[src/rtl/conv_window_sequencer.sv]
// conv_window_sequencer
//   Drives one MAC unit through a stride-1, valid-padding 2-D convolution.
//   Every output window gets KSIZE*KSIZE tap reads from the image and filter
//   buffers. The returned operands go to the MAC with macEnable, and the
//   final tap is flagged with oneConvDone. The MAC result is then captured
//   into a single-entry valid/ready output register.
//
// Optional feature (compile-time macro CONV_RELU_EN):
//   defined   -> captured result is max(mac_output, 0)
//   undefined -> mac_output is captured unmodified
//   Timing is the same either way.
//
// Ports:
//   clk, reset          clock; synchronous active-high reset
//   start               one-cycle pulse, starts a full pass when idle
//   busy, done          pass in progress / one-cycle end-of-pass pulse
//   img_rd_en/img_addr  image buffer read; img_rdata valid one cycle later
//   flt_rd_en/flt_addr  filter buffer read; flt_rdata valid one cycle later
//   macEnable           operand valid to the MAC
//   oneConvDone         last-tap marker to the MAC
//   imageData_out       img_rdata while macEnable, else 0
//   filterData_out      flt_rdata while macEnable, else 0
//   mac_output          MAC result, sampled only while oneConvDone
//   result_valid/ready  output handshake; transfer when both are high
//   result_data/addr    captured result and its output pixel index
//
// Handshake: a result transfers on every rising clk edge where
//   result_valid && result_ready. result_valid stays high and
//   result_data/result_addr stay stable until that transfer happens.
module conv_window_sequencer #(
  parameter int IMG_W           = 28,
  parameter int IMG_H           = 28,
  parameter int KSIZE           = 3,
  parameter int dataWidth       = 16,
  parameter int filterDataWidth = 4,
  parameter int IMG_AW          = 10,
  parameter int FLT_AW          = 6,
  parameter int OUT_AW          = 10
) (
  input  logic                       clk,
  input  logic                       reset,
  input  logic                       start,
  output logic                       busy,
  output logic                       done,
  output logic                       img_rd_en,
  output logic [IMG_AW-1:0]          img_addr,
  input  logic [dataWidth-1:0]       img_rdata,
  output logic                       flt_rd_en,
  output logic [FLT_AW-1:0]          flt_addr,
  input  logic [filterDataWidth-1:0] flt_rdata,
  output logic                       macEnable,
  output logic                       oneConvDone,
  output logic [dataWidth-1:0]       imageData_out,
  output logic [filterDataWidth-1:0] filterData_out,
  input  logic [dataWidth-1:0]       mac_output,
  output logic                       result_valid,
  input  logic                       result_ready,
  output logic [dataWidth-1:0]       result_data,
  output logic [OUT_AW-1:0]          result_addr
);

  localparam int OUT_W = IMG_W - KSIZE + 1;
  localparam int OUT_H = IMG_H - KSIZE + 1;

  typedef enum logic [2:0] {
    S_IDLE,
    S_WAIT_SLOT,
    S_RUN,
    S_DRAIN,
    S_DONE
  } state_t;

  state_t state, state_next;

  logic [2:0]           kx, ky;
  logic [IMG_AW-1:0]    col, row;
  logic [OUT_AW-1:0]    win;
  logic                 rd_en, last_tap, last_win, slot_free;
  logic                 rd_en_d, last_d;
  logic [OUT_AW-1:0]    win_d;
  logic [dataWidth-1:0] captured;

  assign last_tap = (kx == 3'(KSIZE - 1)) && (ky == 3'(KSIZE - 1));
  assign last_win = (col == IMG_AW'(OUT_W - 1)) && (row == IMG_AW'(OUT_H - 1));

  // A capture still sitting in the data stage counts as an occupied slot.
  // Without this, the next window could start while the previous result is
  // still in flight and then overwrite it if result_ready stays low.
  assign slot_free = !last_d && (!result_valid || result_ready);

  // ---------------- FSM ----------------
  always_ff @(posedge clk) begin
    if (reset) state <= S_IDLE;
    else       state <= state_next;
  end

  always_comb begin
    state_next = state;
    rd_en      = 1'b0;
    case (state)
      S_IDLE:      if (start) state_next = S_WAIT_SLOT;
      S_WAIT_SLOT: if (slot_free) state_next = S_RUN;
      S_RUN: begin
        rd_en = 1'b1;
        if (last_tap) state_next = last_win ? S_DRAIN : S_WAIT_SLOT;
      end
      S_DRAIN:     state_next = S_DONE;
      S_DONE:      state_next = S_IDLE;
      default:     state_next = S_IDLE;
    endcase
  end

  assign busy      = (state != S_IDLE);
  assign done      = (state == S_DONE);
  assign img_rd_en = rd_en;
  assign flt_rd_en = rd_en;

  // Addresses are held at zero whenever no tap is being issued.
  assign img_addr = rd_en ? (row + IMG_AW'(ky)) * IMG_AW'(IMG_W) + col + IMG_AW'(kx)
                          : '0;
  assign flt_addr = rd_en ? FLT_AW'(ky) * FLT_AW'(KSIZE) + FLT_AW'(kx) : '0;

  // ---------------- tap / window counters ----------------
  always_ff @(posedge clk) begin
    if (reset || state == S_IDLE) begin
      kx  <= '0;
      ky  <= '0;
      col <= '0;
      row <= '0;
      win <= '0;
    end else if (rd_en) begin
      if (last_tap) begin
        kx  <= '0;
        ky  <= '0;
        win <= win + OUT_AW'(1);
        if (col == IMG_AW'(OUT_W - 1)) begin
          col <= '0;
          row <= last_win ? '0 : row + IMG_AW'(1);
        end else begin
          col <= col + IMG_AW'(1);
        end
      end else if (kx == 3'(KSIZE - 1)) begin
        kx <= '0;
        ky <= ky + 3'd1;
      end else begin
        kx <= kx + 3'd1;
      end
    end
  end

  // ---------------- data stage (aligned with buffer read latency) -------
  always_ff @(posedge clk) begin
    if (reset) begin
      rd_en_d <= 1'b0;
      last_d  <= 1'b0;
      win_d   <= '0;
    end else begin
      rd_en_d <= rd_en;
      last_d  <= rd_en && last_tap;
      if (rd_en) win_d <= win;
    end
  end

  assign macEnable      = rd_en_d;
  assign oneConvDone    = last_d;
  assign imageData_out  = macEnable ? img_rdata : '0;
  assign filterData_out = macEnable ? flt_rdata : '0;

  // ---------------- result register ----------------
  always_comb begin
`ifdef CONV_RELU_EN
    captured = mac_output[dataWidth-1] ? '0 : mac_output;
`else
    captured = mac_output;
`endif
  end

  // A capture takes priority over a handshake in the same cycle.
  always_ff @(posedge clk) begin
    if (reset) begin
      result_valid <= 1'b0;
      result_data  <= '0;
      result_addr  <= '0;
    end else if (oneConvDone) begin
      result_valid <= 1'b1;
      result_data  <= captured;
      result_addr  <= win_d;
    end else if (result_valid && result_ready) begin
      result_valid <= 1'b0;
    end
  end

endmodule

[config.mk]
export PLATFORM = asap7
export DESIGN_NAME = conv_window_sequencer
export DESIGN_NICKNAME = d
export VERILOG_FILES = /design/src/rtl/conv_window_sequencer.sv
export SDC_FILE = /design/constraint.sdc
export NUM_CORES = 1
export LEC_CHECK = 0
export CORE_UTILIZATION = 57
export CORNER = BC
export DETAILED_ROUTE_END_ITERATION = 6
export DONT_BUFFER_PORTS = 1
export PLACE_DENSITY = 0.78
export SETUP_SLACK_MARGIN = 40.0
export SYNTH_ARGS = -nofsm -noshare
export SYNTH_HDL_FRONTEND = slang
export SYNTH_SLANG_ARGS = --single-unit
[constraint.sdc]
# times in ps, capacitances in fF
create_clock -name clk -period 490 [get_ports clk]
set_clock_uncertainty 5 [all_clocks]
set_input_delay 0 -clock clk [delete_from_list [all_inputs] [get_ports clk]]
set_output_delay 0 -clock clk [all_outputs]
set_load 1 [all_outputs]
* After elaboration in Yosys (flattened, before gate mapping)
Cells that the tools add are included.
W data, S select, Z words.
** Operators by class
- Add/subtract/negate cells :: 9
- Multipliers :: 2
- Eq/ne operators :: 11
- Mux-type cells :: 18
- Reduce and logical (&&, ||, !) cells :: 17
** Operator list (count)
- $add A10 B1 Y10 const B :: 3
- $mux W10 :: 3
- $mux W3 :: 7
- $add A10 B3 Y10 :: 2
- $eq A10 B5 Y1 const B :: 2
- $mux W16 :: 1
- $eq A3 B2 Y1 const B :: 4
- $pmux W3 S4 :: 1
- $add A10 B10 Y10 :: 1
- $mul A10 B3 Y8 const B :: 1
- $add A3 B1 Y3 const B :: 2
- $add A5 B3 Y6 :: 1
- $mux W6 :: 1
- $ne A2 B2 Y1 const B :: 3
- $reduce_and A3 Y1 :: 2
- $logic_and A1 B1 Y1 :: 5
- $mul A3 B2 Y5 const B :: 1
- $mux W4 :: 1
- $reduce_and A2 Y1 :: 2
- $reduce_bool A2 Y1 :: 2
- $eq A3 B1 Y1 const B :: 1
- $eq A3 B3 Y1 const B :: 1
- $logic_not A3 Y1 :: 1
- $mux W1 :: 3
- 4 further kinds :: 6
** Word-level totals
- Flip-flop bits (word level) :: 78
- Logic and storage cells :: 69

* Longest topological paths before layout
Gate-level depths: netlist (run 1).
- Depth after elaboration :: 5
- Depth in mapped cells :: 22
- Mapped depth without buffers :: 20

* Worst setup path after synthesis (run 1)
Ideal clock, no wire load.
- Path kind :: register -> output
- Start :: register ky[0]
- End :: output port img_addr[9]
- Arrival time :: 533.6 ps
- Data required time :: 485.0 ps
- Slack :: -48.6 ps
- Cell stages (with the launch flop) :: 21
- Buffers on the path :: 2
- Cell sequence :: DFFHQNx1 -> BUFx2 -> NOR2x1 -> FAx1 -> INVx1 -> FAx1 -> BUFx2 -> NOR2x1 -> AO21x1 -> AO22x1 -> FAx1 -> INVx1 -> FAx1 -> INVx1 -> FAx1 -> XOR2x2 -> FAx1 -> XNOR2x2 -> XNOR2x2 -> XNOR2x2 -> AND2x2
** On the way
- Word-level cells in the longest chain between the ends :: 5
** RTL lines
- start: declaration :: RTL line 75 : logic [2:0] kx, ky;
- start signal: assignment :: RTL line 144 : ky <= ky + 3'd1;
- $add A10 B3 Y10 :: RTL line 119 : assign img_addr = rd_en ? (row + IMG_AW'(ky)) * IMG_AW'(IMG_W) + col + IMG_AW'(kx)
- $mul A10 B3 Y8 :: RTL line 119
- $add A10 B10 Y10 :: RTL line 119
- $add A10 B3 Y10 :: RTL line 119
- $mux W10 :: RTL line 119
- end: declaration :: RTL line 46 : output logic [IMG_AW-1:0] img_addr,
No other way between the ends.

* Worst setup path in the final report (run 1)
- Start :: register row[1]
- End :: output port img_addr[9]
** On the way
- Word-level cells in the longest chain between the ends :: 5
** RTL lines
- start: declaration :: RTL line 76 : logic [IMG_AW-1:0] col, row;
- start signal: assignment :: RTL line 138 : row <= last_win ? '0 : row + IMG_AW'(1);
- $add A10 B3 Y10 :: RTL line 119
- $mul A10 B3 Y8 :: RTL line 119
- $add A10 B10 Y10 :: RTL line 119
- $add A10 B3 Y10 :: RTL line 119
- $mux W10 :: RTL line 119
No other way between the ends.

==> results of run 1 <==
registers in the layout (all words and copies together) (netlist names):
signal	count
macEnable	1
kx	3
win_d	10
result_addr	10
ky	3
oneConvDone	1
col	10
result_valid	1
result_data	16
state	3
row	10
win	10
routing by layer:
| layer | up-vias | GRT usage | share of wire |
|---|---|---|---|
| M5 | 2 | 0.0400 | 0.058 |
| M7 | - | 0 | 0 |
| M6 | 2 | 0 | 0 |
| M3 | 313 | 0.211 | 0.49 |
| M2 | 2571 | 0.211 | 0.34 |
| M1 | 1878 | - | - |
| M4 | 86 | 0.0266 | 0.10 |
path summary, 6_finish.rpt:
path	end	startpoint	slack (ps)	cells after the start
worst min-delay path	row[3]$_SDFFE_PP0P_	reset	3	2
worst min register to register	row[8]$_SDFFE_PP0P_	row[8]$_SDFFE_PP0P_	39	1
worst max register to register	row[1]$_SDFFE_PP0P_	state[0]$_SDFFE_PP0P_	167	6
worst max-delay path	img_addr[9]	row[1]$_SDFFE_PP0P_	-36	22
kinds of logic (layout without fill, tap and decap cells):
family | count (synthesis) | in the layout | synth area share
xor gates and xnor gates | 38 | 38 | 0.0883
other | 1 | 1 | 0.000634
and+or+nand+nor | 207 | 207 | 0.280
adders and majority gates | 20 | 20 | 0.0581
buffers and inverters | 129 | 188 | 0.101
DFF | 78 | 78 | 0.330
AOI/OAI and AO/OA | 81 | 81 | 0.142
critical path, stage by stage (launching register included):
cell and delay, ps:
DFFHQNx2 52, INVx2 11, FAx1 20, XNOR2x2 25, XNOR2x2 27, INVx2 8, FAx1 28, BUFx3 20
AOI21x1 8, AO21x1 16, AO22x2 21, FAx1 29, BUFx3 19, XOR2x2 20, FAx1 15, INVx1 13
FAx1 18, INVx1 14, FAx1 21, XNOR2x2 28, XNOR2x2 20, XNOR2x2 25, AND2x4 13
layout make-up:
type | instances | area, um2
timing repair buffer | 86 | 6.68
clock buffer | 15 | 2.41
tie | 1 | 0.0437
multi-input combinational | 346 | 39.4
tap | 80 | 2.33
inverter | 87 | 3.88
sequential | 78 | 22.8
fill | 579 | 40.8
timing repair:
item | 4_1_cts | 5_1_grt
hold buffers | 62 | 0
pin swaps | 11 | 9
setup buffers | 7 | 3
setup endpoints to repair | 3 | 3
hold endpoints to repair | 26 | 0
resized for setup | 8 | 1
metrics by stage:
step	power, uW	setup WS [ps]	TNS [ps]	cell area, um2
2_1_floorplan	287	-33.3	-33.3	69.2
3_3_place_gp	287	-5.31	-5.31	69.5
3_5_place_dp	287	-16.2	-16.2	69.5
4_1_cts	499	-37.6	-37.6	77.2
5_1_grt	508	-53.2	-53.2	77.6
6_report	497	-35.6	-35.6	77.6
power by group:
group	leakage, uW	switching (uW)	internal (uW)
registers	0.0130	3.93	245
clock network	0.00214	83.1	130
logic	0.0401	20.3	14.8
cell usage after synthesis:
cell type and number:
BUFx3 2, AO22x1 1, AND5x1 2, MAJx2 1
AND4x1 10, AO31x2 1, AO21x1 10, OA21x2 6
AO211x2 2, DFFHQNx1 78, OA211x2 41, OR4x1 14
XOR2x2 9, OR5x1 12, AND5x2 1, NOR2x1 24
XNOR2x2 29, OAI21x1 11, AOI221x1 1, TIELOx1 1
NAND2x1 32, AND2x2 40, OR3x1 19, FAx1 19
BUFx2 39, OR2x2 25, INVx1 87, OA22x2 1
AND3x1 24, BUFx6f 1, AOI211x1 4, NAND3x1 2
NOR3x1 1, AOI21x1 3, NAND2x2 1
cells in the final DEF, fill, tap and decap left out, types with 2 or more instances in the layout:
master    instances
NOR2x2            2
NOR2x1           22
AND3x1           24
BUFx24            2
OR4x1            14
AO21x1           10
OA21x2            6
DFFHQNx2          4
OA211x2          41
NAND3x1           2
XOR2x2            9
BUFx3            23
AND2x2           39
XNOR2x2          29
AO211x2           2
OR2x2            25
OR5x1            12
NAND2x1          32
BUFx4             9
AOI21x1           3
AOI211x1          4
AND4x1           10
OR3x1            19
INVx2             3
OAI21x1          11
BUFx12            2
AND5x1            2
FAx1             19
DFFHQNx1         74
INVx1            83
BUFx2            64
==> impl_metrics.csv, run 1 <==
group,metric,value,unit
detailed_routing,post_drt_wl_per_cell,1.98,um
detailed_routing,route.m3.wl,680,um
detailed_routing,wl_m4,139,um
sta,setup_violations,1,
sta,maxSlewViolCount,0,
global_routing,grt_max_degree,40,
final_layout,final_core_util,0.655,
detailed_routing,drc,0,
die,rows,40,
setup_path,critPathKind,"flip-flop to output pin",
final_layout,antennaDiodeCount,0,
die,die_w,13.0,um
clocking,cts.htree.levels,3,
global_routing,first_global_vias,4713,
clocking,cts_tree,"built",
final_layout,stdcell_count,693,
power_and_ir_drop,ir_drop,0.00433,V
placed_design,place_congestion,0.572,
logic_synthesis,synth_area_per_cell,0.125,um2
sta,rsz0062_at_grt,"yes",
setup_path,required,485,ps
placed_design,dp.cells,606,
die,core_area,118,um2
sta,setup_ws,-35.6,ps
global_routing,grt_overflow,0,
sta,hold_violations,0,
clocking,clkTransAtPathRegs,19,ps
detailed_routing,drt-total-wl,1.37,mm
sta,fmax,1900,MHz
logic_synthesis,synth_top_cell_area_share,0.330,
setup_path,worst_setup_path_start_kind,"flip-flop",
setup_path,critical_path_arrival,521,ps
clocking,cts.path.max_buffers,2,
global_routing,grt_first_pass_wirelength,2.21,mm
hold_path,hp-class,"input pin to flip-flop",
logic_synthesis,yosysUniqueCellTypes,35,
setup_path,endpoint_kind,"output pin",
detailed_routing,vias,4852,
logic_synthesis,ys_ff_latch,78,
sta,fin_crit_sh,1.07,
placed_design,place_hpwl,936,um
sta,layout_min_cycle_time,526,ps
placed_design,portBuffers,0,
power_and_ir_drop,p_per_area,6410,mW/mm2
run_status,status,"complete, but fails checks",
clocking,insertion_delay,47,ps
run_status,violations,"setup timing",
clocking,cts_root_buffer,"BUFx4",
final_layout,nets,668,
detailed_routing,drt_iter0_markers,97,
sta,whs,2.51,ps
run,drv_cap,0,
final_layout,syn2layout_area_growth,12.4,%
logic_synthesis,synth_seq_area_share,0.330,
logic_synthesis,syn_inst,554,
logic_synthesis,yosys_warnings,1,
setup_path,critPathMaxFanout,5,
logic_synthesis,netlist_area,69.0,um2
sta,slew_headroom,0.371,
power_and_ir_drop,p_leak,0.0553,uW
logic_synthesis,syn_nets,613,
die,io-pin-count,109,
detailed_routing,firstDrtPassIters,4,
sta,worst_pin_slew,201,ps
die,die_area,169,um2
clocking,clock_sinks,78,
clocking,cts_buffers,9,
detailed_routing,via_per_inst,7.00,
detailed_routing,antenna_left,0,
detailed_routing,m2Wirelength,472,um
logic_synthesis,synthTopCellsByArea,"DFFHQNx1 33%, OA211x2 6.9%, XNOR2x2 6.7%",
die,die_y,13.0,um
logic_synthesis,yosysTopAreaCell,"DFFHQNx1",
global_routing,grtUsageTotal,0.100,
final_layout,drive_gt1_frac,0.439,
die,start_util,0.583,
(Power assumes the default switching activity.)
==> run 2, diff against run 1 <==
--- a/config.mk
+++ b/config.mk
@@ -6,4 +6,5 @@
 export NUM_CORES = 1
 export LEC_CHECK = 0
+export CORE_MARGIN = 2
 export CORE_UTILIZATION = 57
 export CORNER = BC
--- a/constraint.sdc
+++ b/constraint.sdc
@@ -4,3 +4,3 @@
 set_input_delay 0 -clock clk [delete_from_list [all_inputs] [get_ports clk]]
 set_output_delay 0 -clock clk [all_outputs]
-set_load 1 [all_outputs]
+set_load 2 [all_outputs]
==> run 2 against run 1 <==
The flow still finishes with violations (setup timing). Largest power group unchanged. Setup slack got worse by 8.7 ps. Register-to-register slack improved by 45 ps. Critical path depth decreased by 1. Maximum frequency is 1.6% lower. Critical path type unchanged. Wire length rose by 6.3%. Non-clock buffer count is the same. Clock-buffer cell count fell by 3. First-iteration DRC count grew 32%.
==> impl_metrics.csv, run 2 (same netlist as run 1, synthesis figures left out) <==
group,metric,value,unit
die,rows,40,
global_routing,grt_use_m2,0.155,
setup_path,cpMostUsedCell,"FAx1",
detailed_routing,via_per_inst,7.09,
placed_design,place_hpwl,1.01,mm
setup_path,path_buf_inv,4,
clocking,cts_buffers,9,
die,io-pin-count,109,
clocking,clock_sinks,78,
detailed_routing,antenna_left,0,
detailed_routing,vias,4923,
setup_path,crit_path_top_delay_cell,"DFFHQNx2",
setup_path,endpoint,"img_addr[9]",
global_routing,grtUsageTotal,0.0771,
setup_path,reg2reg_depth,5,
detailed_routing,drc,0,
final_layout,syn2layout_area_growth,11.9,%
setup_path,required,485,ps
run_status,status,"complete, but fails checks",
setup_path,cp_top_family,"XOR/XNOR gates",
clocking,cts_tree,"built",
hold_path,hp-class,"input pin to flip-flop",
setup_path,r2r_start,"kx[0]$_SDFFE_PP0P_",
die,die_y,15.0,um
power_and_ir_drop,p_leak,0.0546,uW
placed_design,portBuffers,0,
final_layout,layout_commonest_cell,"INVx1",
global_routing,grt_busiest_layer,"M3",
final_layout,seq_area,22.8,um2
final_layout,drive_gt1_frac,0.440,
final_layout,nets,668,
final_layout,top_register,"result_data",
power_and_ir_drop,total_power,475,uW
final_layout,antennaDiodeCount,0,
detailed_routing,drt-total-wl,1.46,mm
setup_path,crit_chain,"OA22x2, NAND2x1, AND2x2, XNOR2x2, INVx2, FAx1, BUFx3, AOI21x1, AO21x1, AO22x2, FAx1, XOR2x2, FAx1, INVx1, FAx1, INVx1, FAx1, XNOR2x2, XNOR2x2, XNOR2x2, AND2x4",
setup_path,endpoint_kind,"output pin",
clocking,cts_root_buffer,"BUFx4",
die,start_util,0.586,
sta,setup_violations,1,
clocking,clkTransAtPathRegs,20,ps
placed_design,dpl_cell_area,69.5,um2
detailed_routing,post_drt_wl_per_cell,2.11,um
die,die_w,15.0,um
sta,fmax,1870,MHz
setup_path,r2r-end,"col[7]$_SDFFE_PP0P_",
global_routing,grt_max_degree,40,
global_routing,m4_usage,0.0300,
clocking,insertion_delay,48,ps
final_layout,finalInstanceArea,77.2,um2
sta,maxSlewViolCount,0,
global_routing,first_global_vias,4570,
setup_path,slowest_delay,53,ps
placed_design,place_congestion,0.564,
placed_design,dp_slack,-17.9,ps
setup_path,critPathKind,"flip-flop to output pin",
run_status,violations,"setup timing",
power_and_ir_drop,p_per_area,6150,mW/mm2
die,die_area,225,um2
sta,rsz0062_at_grt,"yes",
sta,fin_crit_sh,1.09,
sta,hold_violations,0,
setup_path,critPathMaxFanout,5,
global_routing,grtUsagem3,0.162,
final_layout,multi_input_area,39.4,um2
power_and_ir_drop,ir_drop,0.00402,V
final_layout,final_core_util,0.655,
setup_path,reg2reg_slack,212,ps
sta,slew_headroom,0.354,
final_layout,layout_common_cells,"83 x INVx1, 74 x DFFHQNx1, 62 x BUFx2, 41 x OA211x2, 39 x AND2x2",
final_layout,nFillCells,566,
detailed_routing,firstDrtPassIters,4,
die,core_area,118,um2
global_routing,grt_first_pass_wirelength,2.31,mm
final_layout,largest_register_ffs,16,
setup_path,critical_path_arrival,529,ps
sta,worst_pin_slew,207,ps
setup_path,critical_path_depth,21,
global_routing,grt_overflow,0,
detailed_routing,drt_iter0_markers,128,
setup_path,worst_setup_path_start_kind,"flip-flop",
run,drv_cap,0,
sta,setup_ws,-44.3,ps
setup_path,startpoint,"row[1]$_SDFFE_PP0P_",
clocking,cts.htree.levels,3,
clocking,cts.path.max_buffers,2,
sta,layout_min_cycle_time,534,ps
[run 2: how the worst min path moves through the flow]
stage                       from  slack, ps                         to  cells past startpoint
floorplan           result_ready          5  result_valid$_SDFFE_PP0P_                      2
global placement           reset         -7      win_d[0]$_SDFFE_PP0P_                      1
detailed placement         reset         -7      win_d[0]$_SDFFE_PP0P_                      1
CTS                 result_ready        0.3  result_valid$_SDFFE_PP0P_                      6
global route        result_ready          1  result_valid$_SDFFE_PP0P_                      6
finish              result_ready          2  result_valid$_SDFFE_PP0P_                      6
[run 2: per-layer routing]
metal  wire length [um]  up-vias
M5                   79        0
M6                    0        0
M1                    -     1879
M7                    0        -
M2                  502     2613
M3                  720      344
M4                  159       87
[run 2: stage by stage]
| step | setup TNS [ps] | std cells | hold WS, ps |
|---|---|---|---|
| 2_1_floorplan | -34.9 | 554 | 5.08 |
| 3_5_place_dp | -17.9 | 606 | -6.61 |
| 6_report | -44.3 | 694 | 2.21 |
| 3_3_place_gp | -7.43 | 606 | -7.21 |
| 5_1_grt | -74.0 | 694 | 0.952 |
| 4_1_cts | -42.4 | 692 | 0.275 |
[run 2: cell type report]
class,count,share of cell area
clock buffers,12,0.0221
repair buffers,86,0.0857
flip-flops and latches,78,0.295
well taps,80,0.0302
tie cells,1,0.000567
clock inverters,4,0.00529
multi-input cells,346,0.511
inverters,87,0.0500
[run 2: worst min-delay path, cell delays in order]
cell,delay [ps]
BUFx2,10
BUFx2,13
OAI21x1,8
BUFx2,13
AND2x2,12
BUFx2,12
[run 2: power breakdown]
part           internal [uW]  switching [uW]
combinational           15.0            21.6
sequential               244            3.89
clock                   96.1            94.0
[run 2: timing repair]
action / CTS / global route
gates resized for setup: 7 / 1
hold buffers: 62 / 0
setup buffers: 8 / 2
gates cloned: 0 / 0
hold endpoints to repair: 26 / 0
pin swaps: 11 / 2
setup endpoints to repair: 3 / 3
==> run 3, diff against run 2 <==
- CORE_UTILIZATION: 57 -> 60
- CTS_CLUSTER_DIAMETER: unset -> 50
- clock period: 490 -> 607 ps (I/O delays scaled with it)
==> run 3 against run 2 <==
The flow now finishes without violations. Sequential share of layout area barely moved. Clock-buffer cell count is the same. Register-to-register slack gained 43 ps.
==> impl_metrics.csv, run 3 (same netlist as run 1, synthesis figures left out) <==
group,metric,value,unit
run_status,status,"finished, final reports clean",
setup_path,reg2reg_slack,255,ps
clocking,cts_root_buffer,"BUFx4",
die,die_area,217,um2
final_layout,syn2layout_area_growth,11.8,%
clocking,cts.path.max_buffers,2,
setup_path,critical_path_arrival,547,ps
sta,fin_crit_sh,0.909,
die,die_w,14.7,um
detailed_routing,firstDrtPassIters,3,
detailed_routing,antenna_left,0,
power_and_ir_drop,p_sw,91.3,uW
global_routing,grt_max_degree,40,
hold_path,hp-class,"input pin to flip-flop",
final_layout,layout_commonest_cell,"INVx1",
sta,hold_violations,0,
clocking,cts.htree.levels,3,
sta,worst_pin_slew,209,ps
clocking,insertion_delay,47,ps
placed_design,place_congestion,0.565,
placed_design,dpl_cell_area,68.4,um2
setup_path,required,602,ps
hold_path,hold_depth,2,
clocking,clock_sinks,78,
power_and_ir_drop,p_leak,0.0555,uW
clocking,cts_tree,"built",
run,drv_cap,0,
final_layout,seq_area,22.8,um2
global_routing,grt_first_pass_wirelength,2.20,mm
hold_path,min_from,"reset",
global_routing,grt_overflow,0,
die,io-pin-count,109,
sta,layout_min_cycle_time,552,ps
final_layout,largest_register_ffs,16,
detailed_routing,vias,4922,
die,die_y,14.7,um
power_and_ir_drop,p_int,266,uW
setup_path,reg2reg_depth,6,
sta,rsz0062_at_grt,"no",
final_layout,nets,674,
setup_path,slowest_delay,50,ps
final_layout,nFillCells,559,
power_and_ir_drop,p_per_area,4630,mW/mm2
placed_design,dp.cells,593,
setup_path,cpMostUsedCell,"FAx1",
detailed_routing,drc,0,
setup_path,r2r_start,"state[0]$_SDFFE_PP0P_",
detailed_routing,via_per_inst,7.05,
placed_design,dp_slack,52.1,ps
final_layout,stdcell_count,698,
placed_design,portBuffers,0,
final_layout,layout_common_cells,"83 x INVx1, 73 x DFFHQNx1, 63 x BUFx2, 41 x OA211x2, 40 x AND2x2",
sta,setup_violations,0,
detailed_routing,drt_iter0_markers,114,
final_layout,multi_input_area,39.2,um2
final_layout,antennaDiodeCount,0,
power_and_ir_drop,combPwrFrac,0.081,
die,core_area,112,um2
detailed_routing,drt-total-wl,1.43,mm
setup_path,critPathKind,"flip-flop to output pin",
global_routing,first_global_vias,4473,
clocking,clkTransAtPathRegs,19,ps
die,start_util,0.616,
clocking,cts_buffers,9,
final_layout,finalInstanceArea,77.2,um2
sta,slew_headroom,0.346,
final_layout,top_register,"result_data",
placed_design,place_hpwl,1.01,mm
setup_path,r2r-end,"row[1]$_SDFFE_PP0P_",
sta,maxSlewViolCount,0,
global_routing,grtUsageTotal,0.0770,
power_and_ir_drop,switching_share,0.255,
die,rows,39,
detailed_routing,post_drt_wl_per_cell,2.05,um
power_and_ir_drop,ir_drop,0.00305,V
setup_path,crit_path_top_delay_cell,"DFFHQNx2",
final_layout,final_core_util,0.689,
power_and_ir_drop,p_clk_frac,0.357,
sta,tns,0,ps
sta,setup_ws,55.2,ps
setup_path,crit_chain,"BUFx6f, OA22x2, NAND2x1, AND2x2, XNOR2x2, INVx3, FAx1, BUFx3, NOR2x1, AO21x1, AO22x2, FAx1, INVx1, FAx1, BUFx3, XOR2x2, FAx1, INVx1, FAx1, XNOR2x2, XNOR2x2, XNOR2x2, AND2x2",
hold_path,hold_path_end,"row[4]$_SDFFE_PP0P_",
setup_path,endpoint_kind,"output pin",
final_layout,drive_gt1_frac,0.444,
sta,fmax,1810,MHz
setup_path,critPathMaxFanout,4,
setup_path,startpoint,"ky[1]$_SDFFE_PP0P_",
setup_path,worst_setup_path_start_kind,"flip-flop",
power_and_ir_drop,p_seq_frac,0.561,
[run 3: cell types whose count changed in the layout (fill, tap and decap cells not counted), sizes merged]
cell / delta
BUF: +6
[run 3: area by class of cell]
type,count,share of cell area
Clock buffer,12,0.0174
Inverter,87,0.0503
Clock inverter,4,0.00454
Multi-Input combinational cell,346,0.509
Tap cell,78,0.0295
Timing Repair Buffer,92,0.0933
Tie cell,1,0.000567
Sequential cell,78,0.296
[run 3: worst max-delay path, delay by kind of cell (launching register included)]
kind	cells	cell delay, ps
XOR/XNOR	5	123
adder cells (fa/ha/maj)	5	113
buffers and inverters	6	95
AO/OA/AOI/OAI	3	59
AND/OR/NAND/NOR	4	55
flip-flops	1	50
[run 3: worst max-delay path by stage]
stage               slack [ps]  depth (start not counted)          end
floorplan                   67                         20  img_addr[9]
global placement            64                         21  img_addr[9]
detailed placement          52                         21  img_addr[9]
CTS                         41                         22  img_addr[9]
global route                41                         23  img_addr[9]
finish                      55                         23  img_addr[9]
[run 3: power groups by stage]
stage | combinational, uW | sequential [uW] | clock, uW
finish | 29.0 | 201 | 128
global route | 30.4 | 201 | 134
CTS | 28.9 | 201 | 129
detailed placement | 24.3 | 208 | 0
global placement | 24.1 | 208 | 0
floorplan | 25.7 | 207 | 0
[run 3: per-layer routing]
metal	vias up	global-route usage	wire, um
M2	2659	0.165	504
M4	41	0.0310	191
M6	0	0	0
M7	-	0	0
M5	0	0.0218	46
M3	330	0.157	690
M1	1892	-	-
[run 3: stage by stage]
step | power [uW] | hold slack (ps)
after CTS | 359 | 1.51
after detailed placement | 232 | -6.97
final | 357 | 2.74
after floorplan | 233 | 5.08
after global routing | 366 | 2.47
after global placement | 232 | -7.35
[run 3: what timing repair did]
| action | in CTS | in global routing |
|---|---|---|
| pin swaps | 3 | 8 |
| endpoints found under the setup margin | 1 | 1 |
| hold endpoints to repair | 26 | 0 |
| resized for setup | 6 | 6 |
| setup buffers | 14 | 13 |
| hold buffers | 62 | 0 |
